### config.mk
export PLATFORM = ihp-sg13g2
export DESIGN_NAME = adder_result_stage
export DESIGN_NICKNAME = d
export VERILOG_FILES = /design/src/rtl/adder_pkg.sv /design/src/rtl/res_fifo.sv /design/src/rtl/adder_result_stage.sv
export SDC_FILE = /design/constraint.sdc
export NUM_CORES = 1
export LEC_CHECK = 0
export ABC_CLOCK_PERIOD_IN_PS = 2600
export BUFFER_PORTS_ARGS = -buffer_cell sg13g2_buf_2
export CAP_MARGIN = 20
export CORE_MARGIN = 25
export CORE_UTILIZATION = 43
export DETAILED_ROUTE_END_ITERATION = 6
export PLACE_DENSITY_LB_ADDON = 0.2
export SLEW_MARGIN = 20
export SYNTH_ARGS = -nofsm -noshare
export SYNTH_HDL_FRONTEND = slang
export SYNTH_SLANG_ARGS = --single-unit
### constraint.sdc
create_clock -name clk -period 2.6 [get_ports clk]
set_input_delay 0.78 -clock clk [delete_from_list [all_inputs] [get_ports clk]]
set_output_delay 0.78 -clock clk [all_outputs]
set_load 0.01 [all_outputs]
### src/rtl/adder_pkg.sv
// Shared types for the prefix-adder result path: adder width and the buffered result record.
package adder_pkg;
  localparam int ADD_W = 6;

  typedef struct packed {
    logic             ov;
    logic [ADD_W-1:0] sum;
  } add_res_t;
endpackage

### src/rtl/res_fifo.sv
// Small synchronous FIFO of adder results with a registered head entry; no bypass from push to dout.
module res_fifo
  import adder_pkg::*;
#(
  parameter int DEPTH = 2
) (
  input  logic     clk,
  input  logic     rst,
  input  logic     push,
  input  logic     pop,
  input  add_res_t din,
  output add_res_t dout,
  output logic     full,
  output logic     empty
);
  localparam int AW = $clog2(DEPTH);
  localparam int PW = AW + 1;

  logic [PW-1:0] wr_ptr_reg, rd_ptr_reg;
  logic [PW-1:0] wr_ptr_next, rd_ptr_next;
  add_res_t      mem_reg [DEPTH];
  add_res_t      head_reg;
  logic          do_push, do_pop;

  assign full    = (wr_ptr_reg[AW] != rd_ptr_reg[AW]) &&
                   (wr_ptr_reg[AW-1:0] == rd_ptr_reg[AW-1:0]);
  assign empty   = (wr_ptr_reg == rd_ptr_reg);
  assign do_push = push && !full;
  assign do_pop  = pop && !empty;

  assign wr_ptr_next = wr_ptr_reg + PW'(do_push);
  assign rd_ptr_next = rd_ptr_reg + PW'(do_pop);
  assign dout        = head_reg;

  always_ff @(posedge clk) begin
    if (do_push) begin
      mem_reg[wr_ptr_reg[AW-1:0]] <= din;
    end
  end

  // The head register is preloaded with whatever will be at the front after this edge;
  // when the queue goes empty it keeps its last value.
  always_ff @(posedge clk) begin
    if (rst) begin
      wr_ptr_reg <= '0;
      rd_ptr_reg <= '0;
      head_reg   <= '0;
    end else begin
      wr_ptr_reg <= wr_ptr_next;
      rd_ptr_reg <= rd_ptr_next;
      if (rd_ptr_next != wr_ptr_next) begin
        head_reg <= (rd_ptr_next == wr_ptr_reg) ? din : mem_reg[rd_ptr_next[AW-1:0]];
      end
    end
  end
endmodule

### src/rtl/adder_result_stage.sv
// Registered, FIFO-buffered output stage for the 6-bit prefix adder with a saturating ov counter.
// Build option: ADDER_RESULT_SATURATE_EN stores an all-ones sum for results with ov=1.
module adder_result_stage
  import adder_pkg::*;
#(
  parameter int WIDTH = ADD_W,
  parameter int DEPTH = 2,
  parameter int CNT_W = 8
) (
  input  logic             clk,
  input  logic             rst,
  input  logic             in_valid,
  input  logic [WIDTH-1:0] in_sum,
  input  logic             in_ov,
  output logic             in_ready,
  output logic             out_valid,
  output logic [WIDTH-1:0] out_sum,
  output logic             out_ov,
  input  logic             out_ready,
  input  logic             clr_cnt,
  output logic [CNT_W-1:0] ov_cnt
);
  add_res_t         fifo_din, fifo_dout;
  logic             fifo_full, fifo_empty;
  logic             push, pop;
  logic [CNT_W-1:0] ov_cnt_reg;

  assign in_ready  = !fifo_full;
  assign out_valid = !fifo_empty;
  assign push      = in_valid && in_ready;
  assign pop       = out_valid && out_ready;

  always_comb begin
    fifo_din.ov = in_ov;
`ifdef ADDER_RESULT_SATURATE_EN
    fifo_din.sum = in_ov ? {WIDTH{1'b1}} : in_sum;
`else
    fifo_din.sum = in_sum;
`endif
  end

  res_fifo #(.DEPTH(DEPTH)) u_fifo (
    .clk   (clk),
    .rst   (rst),
    .push  (push),
    .pop   (pop),
    .din   (fifo_din),
    .dout  (fifo_dout),
    .full  (fifo_full),
    .empty (fifo_empty)
  );

  assign out_sum = fifo_dout.sum;
  assign out_ov  = fifo_dout.ov;

  // Clear wins over a coincident ov push; the counter sticks at all-ones.
  always_ff @(posedge clk) begin
    if (rst || clr_cnt) begin
      ov_cnt_reg <= '0;
    end else if (push && in_ov && (ov_cnt_reg != {CNT_W{1'b1}})) begin
      ov_cnt_reg <= ov_cnt_reg + 1'b1;
    end
  end

  assign ov_cnt = ov_cnt_reg;
endmodule

==> results of run 1 <==
[cell usage in the layout (no fill, tap or decap), types with 9 or more instances in the layout]
cell,instances
nand4_1,16
buf_2,28
nor2_1,15
inv_1,11
nand3_1,10
tiehi,33
mux2_1,21
dfrbpq_1,33
buf_4,9
[synth_stat cells (4+ instances only)]
cell type	number	area share [%]
xnor2_1	8	3.7
nand2_1	8	1.9
inv_1	4	0.69
dfrbpq_1	33	52
mux2_1	21	12
nand3_1	10	2.9
nor2_1	15	3.5
buf_4	4	1.9
nand3b_1	8	3.2
and2_1	4	1.2
nor2b_1	8	2.3
nand4_1	16	5.6
nor3_1	6	1.7
[critical path, cell delays in order]
cell and delay (ns):
buf_2 0.07, nor2_1 0.13, o21ai_1 0.10, a221oi_1 0.40, buf_1 0.25, nand4_1 0.14, nand3_1 0.07
[cells by family (layout without fill, tap and decap cells)]
kind of cell,Yosys count,in the layout,share of synthesized area [%]
DFF,33,33,51.6
AOI/OAI and AO/OA,8,8,2.95
xor gates and xnor gates,10,10,4.63
and+or+nand+nor,80,80,24.7
muxes,21,21,12.2
other,1,33,0.232
buffers and inverters,13,56,3.76
[cell type report]
cell class | count | area (um^2)
clock buffers | 9 | 131
tie cells | 33 | 240
multi-input cells | 119 | 1390
flip-flops and latches | 33 | 1620
clock inverters | 7 | 38.1
repair buffers | 35 | 305
fillers | 422 | 3270
inverters | 5 | 29.0
[stage by stage]
stage          std cells  hold WS [ns]  area (um^2)
4_1_cts              241         0.319         3750
3_3_place_gp         225         0.297         3580
3_5_place_dp         225         0.307         3580
5_1_grt              241         0.335         3750
6_report             241         0.314         3750
2_1_floorplan        198         0.299         3370
[routing by layer]
metal | global-route usage [%] | vias up
Metal1 | - | 728
Metal2 | 11.0 | 561
Metal3 | 6.45 | 8
Metal4 | 0 | 0
Metal5 | 0 | -
[worst paths after layout]
check                                                      from                     endpoint  cells past startpoint
worst min-delay path                u_fifo.dout[4]$_SDFFE_PP0P_  u_fifo.dout[4]$_SDFFE_PP0P_                      2
worst min register to register      u_fifo.dout[4]$_SDFFE_PP0P_  u_fifo.dout[4]$_SDFFE_PP0P_                      2
worst max register to register  u_fifo.wr_ptr_reg[1]$_SDFF_PP0_  u_fifo.dout[3]$_SDFFE_PP0P_                      6
worst max-delay path                                  out_ready  u_fifo.dout[3]$_SDFFE_PP0P_                      7
[where the power goes]
part           internal [W]  total (W)  switching (W)
clock              0.000135   0.000263       0.000128
combinational      0.000158   0.000294       0.000136
sequential         0.000855   0.000900      0.0000446
==> run_results.csv, run 1 <==
group,metric,value,unit
timing,setup_ws,0.776,ns
floorplanning,core,7030,um^2
finish,largest_reg_flops,14,
timing,hold_viol,0,
grt,antenna_found_initial,0,
timing,max_freq,548,MHz
timing,drv_fanout,0,
timing,fin_worst_skew,0.00446,ns
placed_design,dp_hpwl,3950,um
clock_network,cts_hold_buf,0,
yosys,synthCells,166,
timing,worst_pin_slew,0.505,ns
routing,dr_total_vias,1297,
setup_path,r2r_slack,0.99,ns
clock_network,htreeDepth,3,
grt,grt_pass1_vias,1369,
outcome,outcome,"complete, no violations",
yosys,synth_cell_type_count,27,
routing,firstDrtPassIters,4,
run,cap_viol_max_count,0,
setup_path,crit_arrival,1.93,ns
timing,rsz0062_at_grt,"false",
timing,min_period,1.82,ns
yosys,yosysSeqAreaShare,51.6,%
timing,final-setup-viol-count,0,
floorplanning,nWellTaps,0,
pwr,p_per_area,388,nW/um^2
timing,relSlewSlack,79.8,%
timing,report.final.slew_viol_count,0,
routing,drt-initial-drc-count,37,
floorplanning,top_level_ports,29,
yosys,synth-seq-cells,33,
routing,drc_errors,0,
routing,wl_per_cell,21.9,um
min_path,min_path_type,"flop to flop",
pwr,ir_worst_vdd,3.94,mV
yosys,dominantRegCellSynth,"dfrbpq_1",
grt,grt_max_degree,9,
clock_network,cts.sinks,33,
timing,fin_setup_tns,0,ns
setup_path,worstPathRequired,2.71,ns
routing,avgViaCountPerCell,5.38,
clock_network,clkTransAtPathRegs,0.04,ns
floorplanning,rows,22,
grt,grtUsageTotal,4.22,%
routing,wl_metal4,41,um
finish,diodes,0,
clock_network,cts_root_buffer,"buf_4",
routing,drt_wl_total,5270,um
pwr,power,0.00146,W
floorplanning,die_area,18300,um^2
yosys,yosys_warnings,1,
finish,nets,248,
floorplanning,dieHeight,135,um
setup_path,critPathKind,"input port to flop",
routing,routed.top_layer,"Metal4",
clock_network,cts_resized,0,
timing,fin_crit_sh,70.2,%
pwr,p_leak,216,nW
yosys,synth_area_per_cell,18.9,um^2
routing,metal2Wirelength,2890,um
setup_path,cp_max_fo,8,
finish,area_growth,19.7,%
clock_network,postCtsSetupBuffers,0,
clock_network,clockBufferDepth,2,
setup_path,worstSetupStartpointType,"input port",
setup_path,crit_path_end_kind,"flop",
finish,layout-drive-gt1-share,17.4,%
clock_network,insertion_delay,0.23,ns
clock_network,cts_buffers,9,
routing,metal3_length,2340,um
grt,grt_pass1_wl,8230,um
clock_network,cts_tree,"done",
floorplanning,start_util,44.6,%
placed_design,place.gp.congestion,0.479,
placed_design,io_buffers,28,
floorplanning,die_w,135,um
grt,grt-ovfl-total,0,
yosys,syn_area,3130,um^2
placed_design,dpl_worst_slack,0.608,ns
finish,final_util,53.4,%
routing,ant_nets,0,
(Power assumes the default switching activity.)
==> inputs of run 2 (changes only) <==
--- a/config.mk
+++ b/config.mk
@@ -5,7 +5,7 @@
 export SDC_FILE = /design/constraint.sdc
 export NUM_CORES = 1
 export LEC_CHECK = 0
-export ABC_CLOCK_PERIOD_IN_PS = 2600
+export ABC_CLOCK_PERIOD_IN_PS = 1500
 export BUFFER_PORTS_ARGS = -buffer_cell sg13g2_buf_2
 export CAP_MARGIN = 20
 export CORE_MARGIN = 25
==> constraint.sdc (replaced) <==
create_clock -name clk -period 1.5 [get_ports clk]
set_input_delay 0.45 -clock clk [delete_from_list [all_inputs] [get_ports clk]]
set_output_delay 0.45 -clock clk [all_outputs]
set_load 0.01 [all_outputs]
==> run 2 against run 1 <==
Effect of this change: clock power rose by 74%; clock skew is essentially flat; worst setup slack got worse by 0.64 ns; count of clock-buffer cells in the layout unchanged; wire length rose by 0.72%; cell count grew 1.7%; non-clock buffer count up 4; cell area is 1.3% higher; critical path type is now flop to output port.
==> run_results.csv, run 2 (same netlist as run 1, synthesis figures left out) <==
group,metric,value,unit
outcome,outcome,"complete, no violations",
pwr,power.switching,0.000546,W
floorplanning,die_w,135,um
routing,drc_errors,0,
clock_network,cts.sinks,33,
finish,nets,252,
timing,drv_fanout,0,
placed_design,io_buffers,28,
routing,drt_wl_total,5310,um
clock_network,postCtsSetupBuffers,0,
timing,fin_setup_tns,0,ns
routing,metal2Wirelength,3050,um
finish,layout-drive-gt1-share,18.4,%
clock_network,cts_buffers,9,
setup_path,max_stage_delay,0.27,ns
floorplanning,start_util,44.6,%
floorplanning,core,7030,um^2
floorplanning,top_level_ports,29,
pwr,combPwrFrac,20.9,%
routing,dr_total_vias,1328,
run,cap_viol_max_count,0,
setup_path,crit_arrival,0.92,ns
clock_network,cts_tree,"done",
clock_network,htreeDepth,3,
setup_path,crit_chain,"xor2_1 > nand2_1 > buf_2",
placed_design,dp_hpwl,3980,um
pwr,power,0.00255,W
timing,fin_worst_skew,0.00422,ns
timing,setup_ws,0.133,ns
placed_design,dpl.cell_count,229,
clock_network,clockBufferDepth,2,
setup_path,critPathKind,"flop to output port",
grt,grt-ovfl-total,0,
setup_path,worstSetupStartpointType,"flop",
timing,min_period,1.37,ns
clock_network,cts_hold_buf,0,
setup_path,worstPathRequired,1.05,ns
clock_network,clkTransAtPathRegs,0.04,ns
pwr,p_int,0.00201,W
timing,final-setup-viol-count,0,
routing,metal3_length,2210,um
setup_path,cp_num_buf_inv,1,
finish,largest_reg_flops,14,
pwr,p_seq_share,61.2,%
pwr,p_per_area,671,nW/um^2
floorplanning,dieHeight,135,um
grt,grt_max_degree,9,
timing,fin_crit_sh,91.1,%
placed_design,dpl_worst_slack,0.0101,ns
min_path,min_path_type,"flop to flop",
timing,hold_viol,0,
floorplanning,die_area,18300,um^2
min_path,holdCritStartpoint,"ov_cnt[7]$_SDFFE_PP0P_",
finish,final_util,54.1,%
finish,layout_common_cells,"33 x dfrbpq_1, 33 x tiehi, 30 x buf_2",
timing,relSlewSlack,90.2,%
timing,report.final.slew_viol_count,0,
routing,firstDrtPassIters,4,
setup_path,startpoint,"u_fifo.wr_ptr_reg[1]$_SDFF_PP0_",
finish,diodes,0,
floorplanning,rows,22,
clock_network,cts_resized,0,
routing,ant_nets,0,
floorplanning,nWellTaps,0,
pwr,clockPowerShare,17.9,%
pwr,p_leak,216,nW
grt,grt_pass1_wl,8370,um
setup_path,cp_max_fo,5,
timing,max_freq,732,MHz
grt,grt_pass1_vias,1403,
pwr,ir_worst_vdd,5.21,mV
setup_path,cp_slowest_cell,"xor2_1",
finish,fin_cells,245,
timing,worst_pin_slew,0.246,ns
routing,wl_metal4,49,um
routing,drt-initial-drc-count,62,
placed_design,place.gp.congestion,0.478,
grt,antenna_found_initial,0,
setup_path,reg2reg_from,"u_fifo.wr_ptr_reg[0]$_SDFF_PP0_",
setup_path,critical_path.top_delay_family,"XOR/XNOR gates",
routing,avgViaCountPerCell,5.42,
setup_path,crit_path_end_kind,"output port",
grt,grtUsageTotal,4.25,%
finish,area_growth,21.3,%
routing,wl_per_cell,21.7,um
timing,rsz0062_at_grt,"false",
pwr,switching_share,21.4,%
clock_network,cts_root_buffer,"buf_4",
clock_network,insertion_delay,0.23,ns
==> run 2: cell count changes in the layout (fill, tap and decap cells not counted), sizes merged <==
cell  previous run  this run
buf             44        48
==> run 2: worst reg2reg max path: stages (launching register included) <==
cell and delay (ns):
dfrbpq_1 0.26, buf_1 0.19, nor2b_1 0.07, nand2_1 0.05
o21ai_1 0.05, a221oi_1 0.21, buf_1 0.20, nand4_1 0.14
nand3_1 0.06
==> run 2: path summary, 6_finish.rpt <==
check,endpoint,slack (ns),depth (start not counted)
setup reg to reg,u_fifo.dout[6]$_SDFFE_PP0P_,0.15,8
hold / removal,ov_cnt[7]$_SDFFE_PP0P_,0.31,2
hold reg to reg,ov_cnt[7]$_SDFFE_PP0P_,0.31,2
setup / recovery,in_ready,0.13,3
==> run 2: metal layers <==
layer	part of all wire [%]	track usage (%)
Metal2	57	11.4
Metal5	0	0
Metal4	0.92	0
Metal3	42	6.20
==> run 2: final cells by class <==
class,instances,area [um^2]
flip-flops and latches,33,1620
inverters,5,29.0
clock buffers,9,131
fillers,411,3230
clock inverters,7,38.1
repair buffers,39,354
tie cells,33,240
multi-input cells,119,1390
==> run 2: power groups by stage <==
| stage | sequential, W | combinational [W] | clock (W) |
|---|---|---|---|
| 6_report | 0.00156 | 0.000533 | 0.000457 |
| 2_1_floorplan | 0.00156 | 0.000381 | 0 |
| 5_1_grt | 0.00158 | 0.000587 | 0.000508 |
| 3_3_place_gp | 0.00157 | 0.000527 | 0 |
| 3_5_place_dp | 0.00158 | 0.000534 | 0 |
| 4_1_cts | 0.00156 | 0.000541 | 0.000466 |
==> run 2: per-stage QoR <==
step | area, um^2 | hold WS (ns)
6_report | 3800 | 0.312
3_3_place_gp | 3630 | 0.300
2_1_floorplan | 3370 | 0.299
4_1_cts | 3800 | 0.310
3_5_place_dp | 3630 | 0.297
5_1_grt | 3800 | 0.326
==> inputs of run 3 (changes only) <==
--- a/config.mk
+++ b/config.mk
@@ -5,8 +5,9 @@
 export SDC_FILE = /design/constraint.sdc
 export NUM_CORES = 1
 export LEC_CHECK = 0
+export ABC_AREA = 1
 export ABC_CLOCK_PERIOD_IN_PS = 1500
-export BUFFER_PORTS_ARGS = -buffer_cell sg13g2_buf_2
+export BUFFER_PORTS_ARGS = -buffer_cell sg13g2_buf_1
 export CAP_MARGIN = 20
 export CORE_MARGIN = 25
 export CORE_UTILIZATION = 43
==> run 3 against run 2 <==
Effect of this change: wire length is essentially flat; utilization up 1.9 points; clock power down 0.9%; sequential power shrank 4%.
==> run_results.csv, run 3 <==
group,metric,value,unit
timing,report.final.slew_viol_count,0,
floorplanning,rows,21,
routing,avgViaCountPerCell,4.93,
setup_path,critPathKind,"flop to flop",
outcome,outcome,"complete, no violations",
floorplanning,die_area,18100,um^2
timing,hold_viol,0,
pwr,clockPowerShare,17.9,%
pwr,power.switching,0.000599,W
finish,final_area,3730,um^2
yosys,synth_top_area_share,52.7,%
routing,dr_total_vias,1394,
yosys,ys_top_cells_by_count,"50 x nand2_1, 33 x dfrbpq_1, 24 x nand3_1, 20 x inv_1, 12 x nor2_1",
yosys,dominantRegCellSynth,"dfrbpq_1",
clock_network,cts_buffers,9,
setup_path,cp_max_fo,7,
pwr,p_leak,192,nW
clock_network,insertion_delay,0.22,ns
timing,hold_ws,0.299,ns
pwr,combPwrFrac,22.6,%
pwr,power,0.00253,W
finish,largest_reg_flops,14,
clock_network,cts.sinks,33,
timing,fin_crit_sh,89.2,%
yosys,syn_area,3070,um^2
routing,wl_metal4,13,um
clock_network,htreeDepth,3,
placed_design,io_buffers,28,
floorplanning,start_util,46.0,%
yosys,ys_top_cells_by_area,"dfrbpq_1 53%, nand2_1 12%, nand3_1 7.1%",
pwr,p_seq_share,59.5,%
run,cap_viol_max_count,0,
pwr,p_per_area,678,nW/um^2
routing,metal2Wirelength,3060,um
pwr,ir_worst_vdd,4.82,mV
routing,drc_errors,0,
grt,grt-ovfl-total,0,
setup_path,worstSetupStartpointType,"flop",
clock_network,clockBufferDepth,2,
finish,diodes,0,
timing,worst_pin_slew,0.203,ns
timing,min_period,1.34,ns
timing,relSlewSlack,91.9,%
yosys,yosys_warnings,1,
pwr,p_int,0.00193,W
placed_design,dp_hpwl,4240,um
finish,layout-drive-gt1-share,4.95,%
floorplanning,core,6670,um^2
finish,nets,290,
setup_path,crit_path_end_kind,"flop",
min_path,min_path_type,"flop to flop",
timing,max_freq,748,MHz
yosys,synth_top_area_cell,"dfrbpq_1",
routing,metal3_length,2230,um
grt,grtUsageTotal,4.41,%
clock_network,cts_hold_buf,0,
timing,fin_setup_tns,0,ns
finish,final_util,55.9,%
timing,final-setup-viol-count,0,
timing,rsz0062_at_grt,"false",
finish,layout_common_cells,"50 x nand2_1, 38 x buf_1, 33 x dfrbpq_1, 33 x tiehi, 27 x inv_1",
yosys,synth_cell_type_count,22,
yosys,yosysSeqAreaShare,52.7,%
yosys,yosysMostFrequentCell,"nand2_1",
routing,ant_nets,0,
setup_path,worstPathRequired,1.61,ns
clock_network,cts_root_buffer,"buf_4",
yosys,synth_area_per_cell,15.5,um^2
placed_design,placed_area,3560,um^2
floorplanning,die_w,134,um
timing,fin_worst_skew,0.00554,ns
routing,drt-initial-drc-count,47,
routing,wl_per_cell,18.8,um
yosys,synth-seq-cells,33,
clock_network,cts_resized,0,
placed_design,place.gp.congestion,0.484,
grt,grt_max_degree,9,
clock_network,cts_tree,"done",
grt,grt_pass1_wl,8760,um
setup_path,crit_arrival,1.45,ns
finish,final_common_cell,"nand2_1",
yosys,synthCells,198,
routing,firstDrtPassIters,4,
clock_network,clkTransAtPathRegs,0.04,ns
floorplanning,dieHeight,134,um
grt,grt_pass1_vias,1489,
floorplanning,top_level_ports,29,
routing,drt_wl_total,5310,um
timing,drv_fanout,0,
clock_network,postCtsSetupBuffers,0,
floorplanning,nWellTaps,0,
pwr,switching_share,23.7,%
finish,area_growth,21.7,%
grt,antenna_found_initial,0,
==> run 3: worst max-delay path, cell delays in order (launching register included) <==
cell and delay (ns):
dfrbpq_1 0.23, xnor2_1 0.16, nand2_1 0.14, nand2_1 0.09, nand2_1 0.06, nand2_1 0.07, xnor2_1 0.12, buf_1 0.17
nand3_1 0.11, nand2_1 0.05, nor2b_1 0.04
==> run 3: metal layers <==
layer | GRT usage [%] | share of wire, %
Metal5 | 0 | 0
Metal4 | 0 | 0.24
Metal3 | 6.52 | 42
Metal2 | 11.7 | 58
==> run 3: layout make-up <==
type	count	area, um^2
repair buffers	39	285
clock inverters	7	38.1
multi-input cells	142	1310
clock buffers	9	131
flip-flops and latches	33	1620
inverters	20	109
fillers	408	2940
tie cells	33	240
==> run 3: kinds of logic (layout without fill, tap and decap cells) <==
logic type / count (synthesis) / after routing / synth area share, %
flip-flops: 33 / 33 / 52.7
multiplexers: 9 / 9 / 5.33
buffers and inverters: 22 / 75 / 4.26
other: 1 / 33 / 0.237
AO/OA/AOI/OAI: 16 / 16 / 4.85
AND/OR/NAND/NOR: 111 / 111 / 29.8
XOR/XNOR: 6 / 6 / 2.84
==> run 3: worst paths after layout <==
check,startpoint,end,slack [ns],cells past startpoint
min reg2reg,u_fifo.mem_reg[1][1]$_DFFE_PP_,u_fifo.mem_reg[1][1]$_DFFE_PP_,0.30,2
min,u_fifo.mem_reg[1][1]$_DFFE_PP_,u_fifo.mem_reg[1][1]$_DFFE_PP_,0.30,2
max,u_fifo.wr_ptr_reg[0]$_SDFF_PP0_,u_fifo.dout[5]$_SDFFE_PP0P_,0.16,10
max reg2reg,u_fifo.wr_ptr_reg[0]$_SDFF_PP0_,u_fifo.dout[5]$_SDFFE_PP0P_,0.16,10
==> run 3: power by group through the flow <==
stage          clock [W]  sequential [W]  combinational, W
2_1_floorplan          0         0.00152          0.000398
3_3_place_gp           0         0.00151          0.000576
3_5_place_dp           0         0.00152          0.000582
4_1_cts         0.000465         0.00151          0.000584
5_1_grt         0.000510         0.00152          0.000662
6_report        0.000453         0.00150          0.000573
==> run 3: stage by stage <==
step,std cells,setup WS (ns)
6_report,283,0.162
5_1_grt,283,0.0251
4_1_cts,283,0.152
3_5_place_dp,267,0.0875
3_3_place_gp,267,0.132
2_1_floorplan,230,0.156
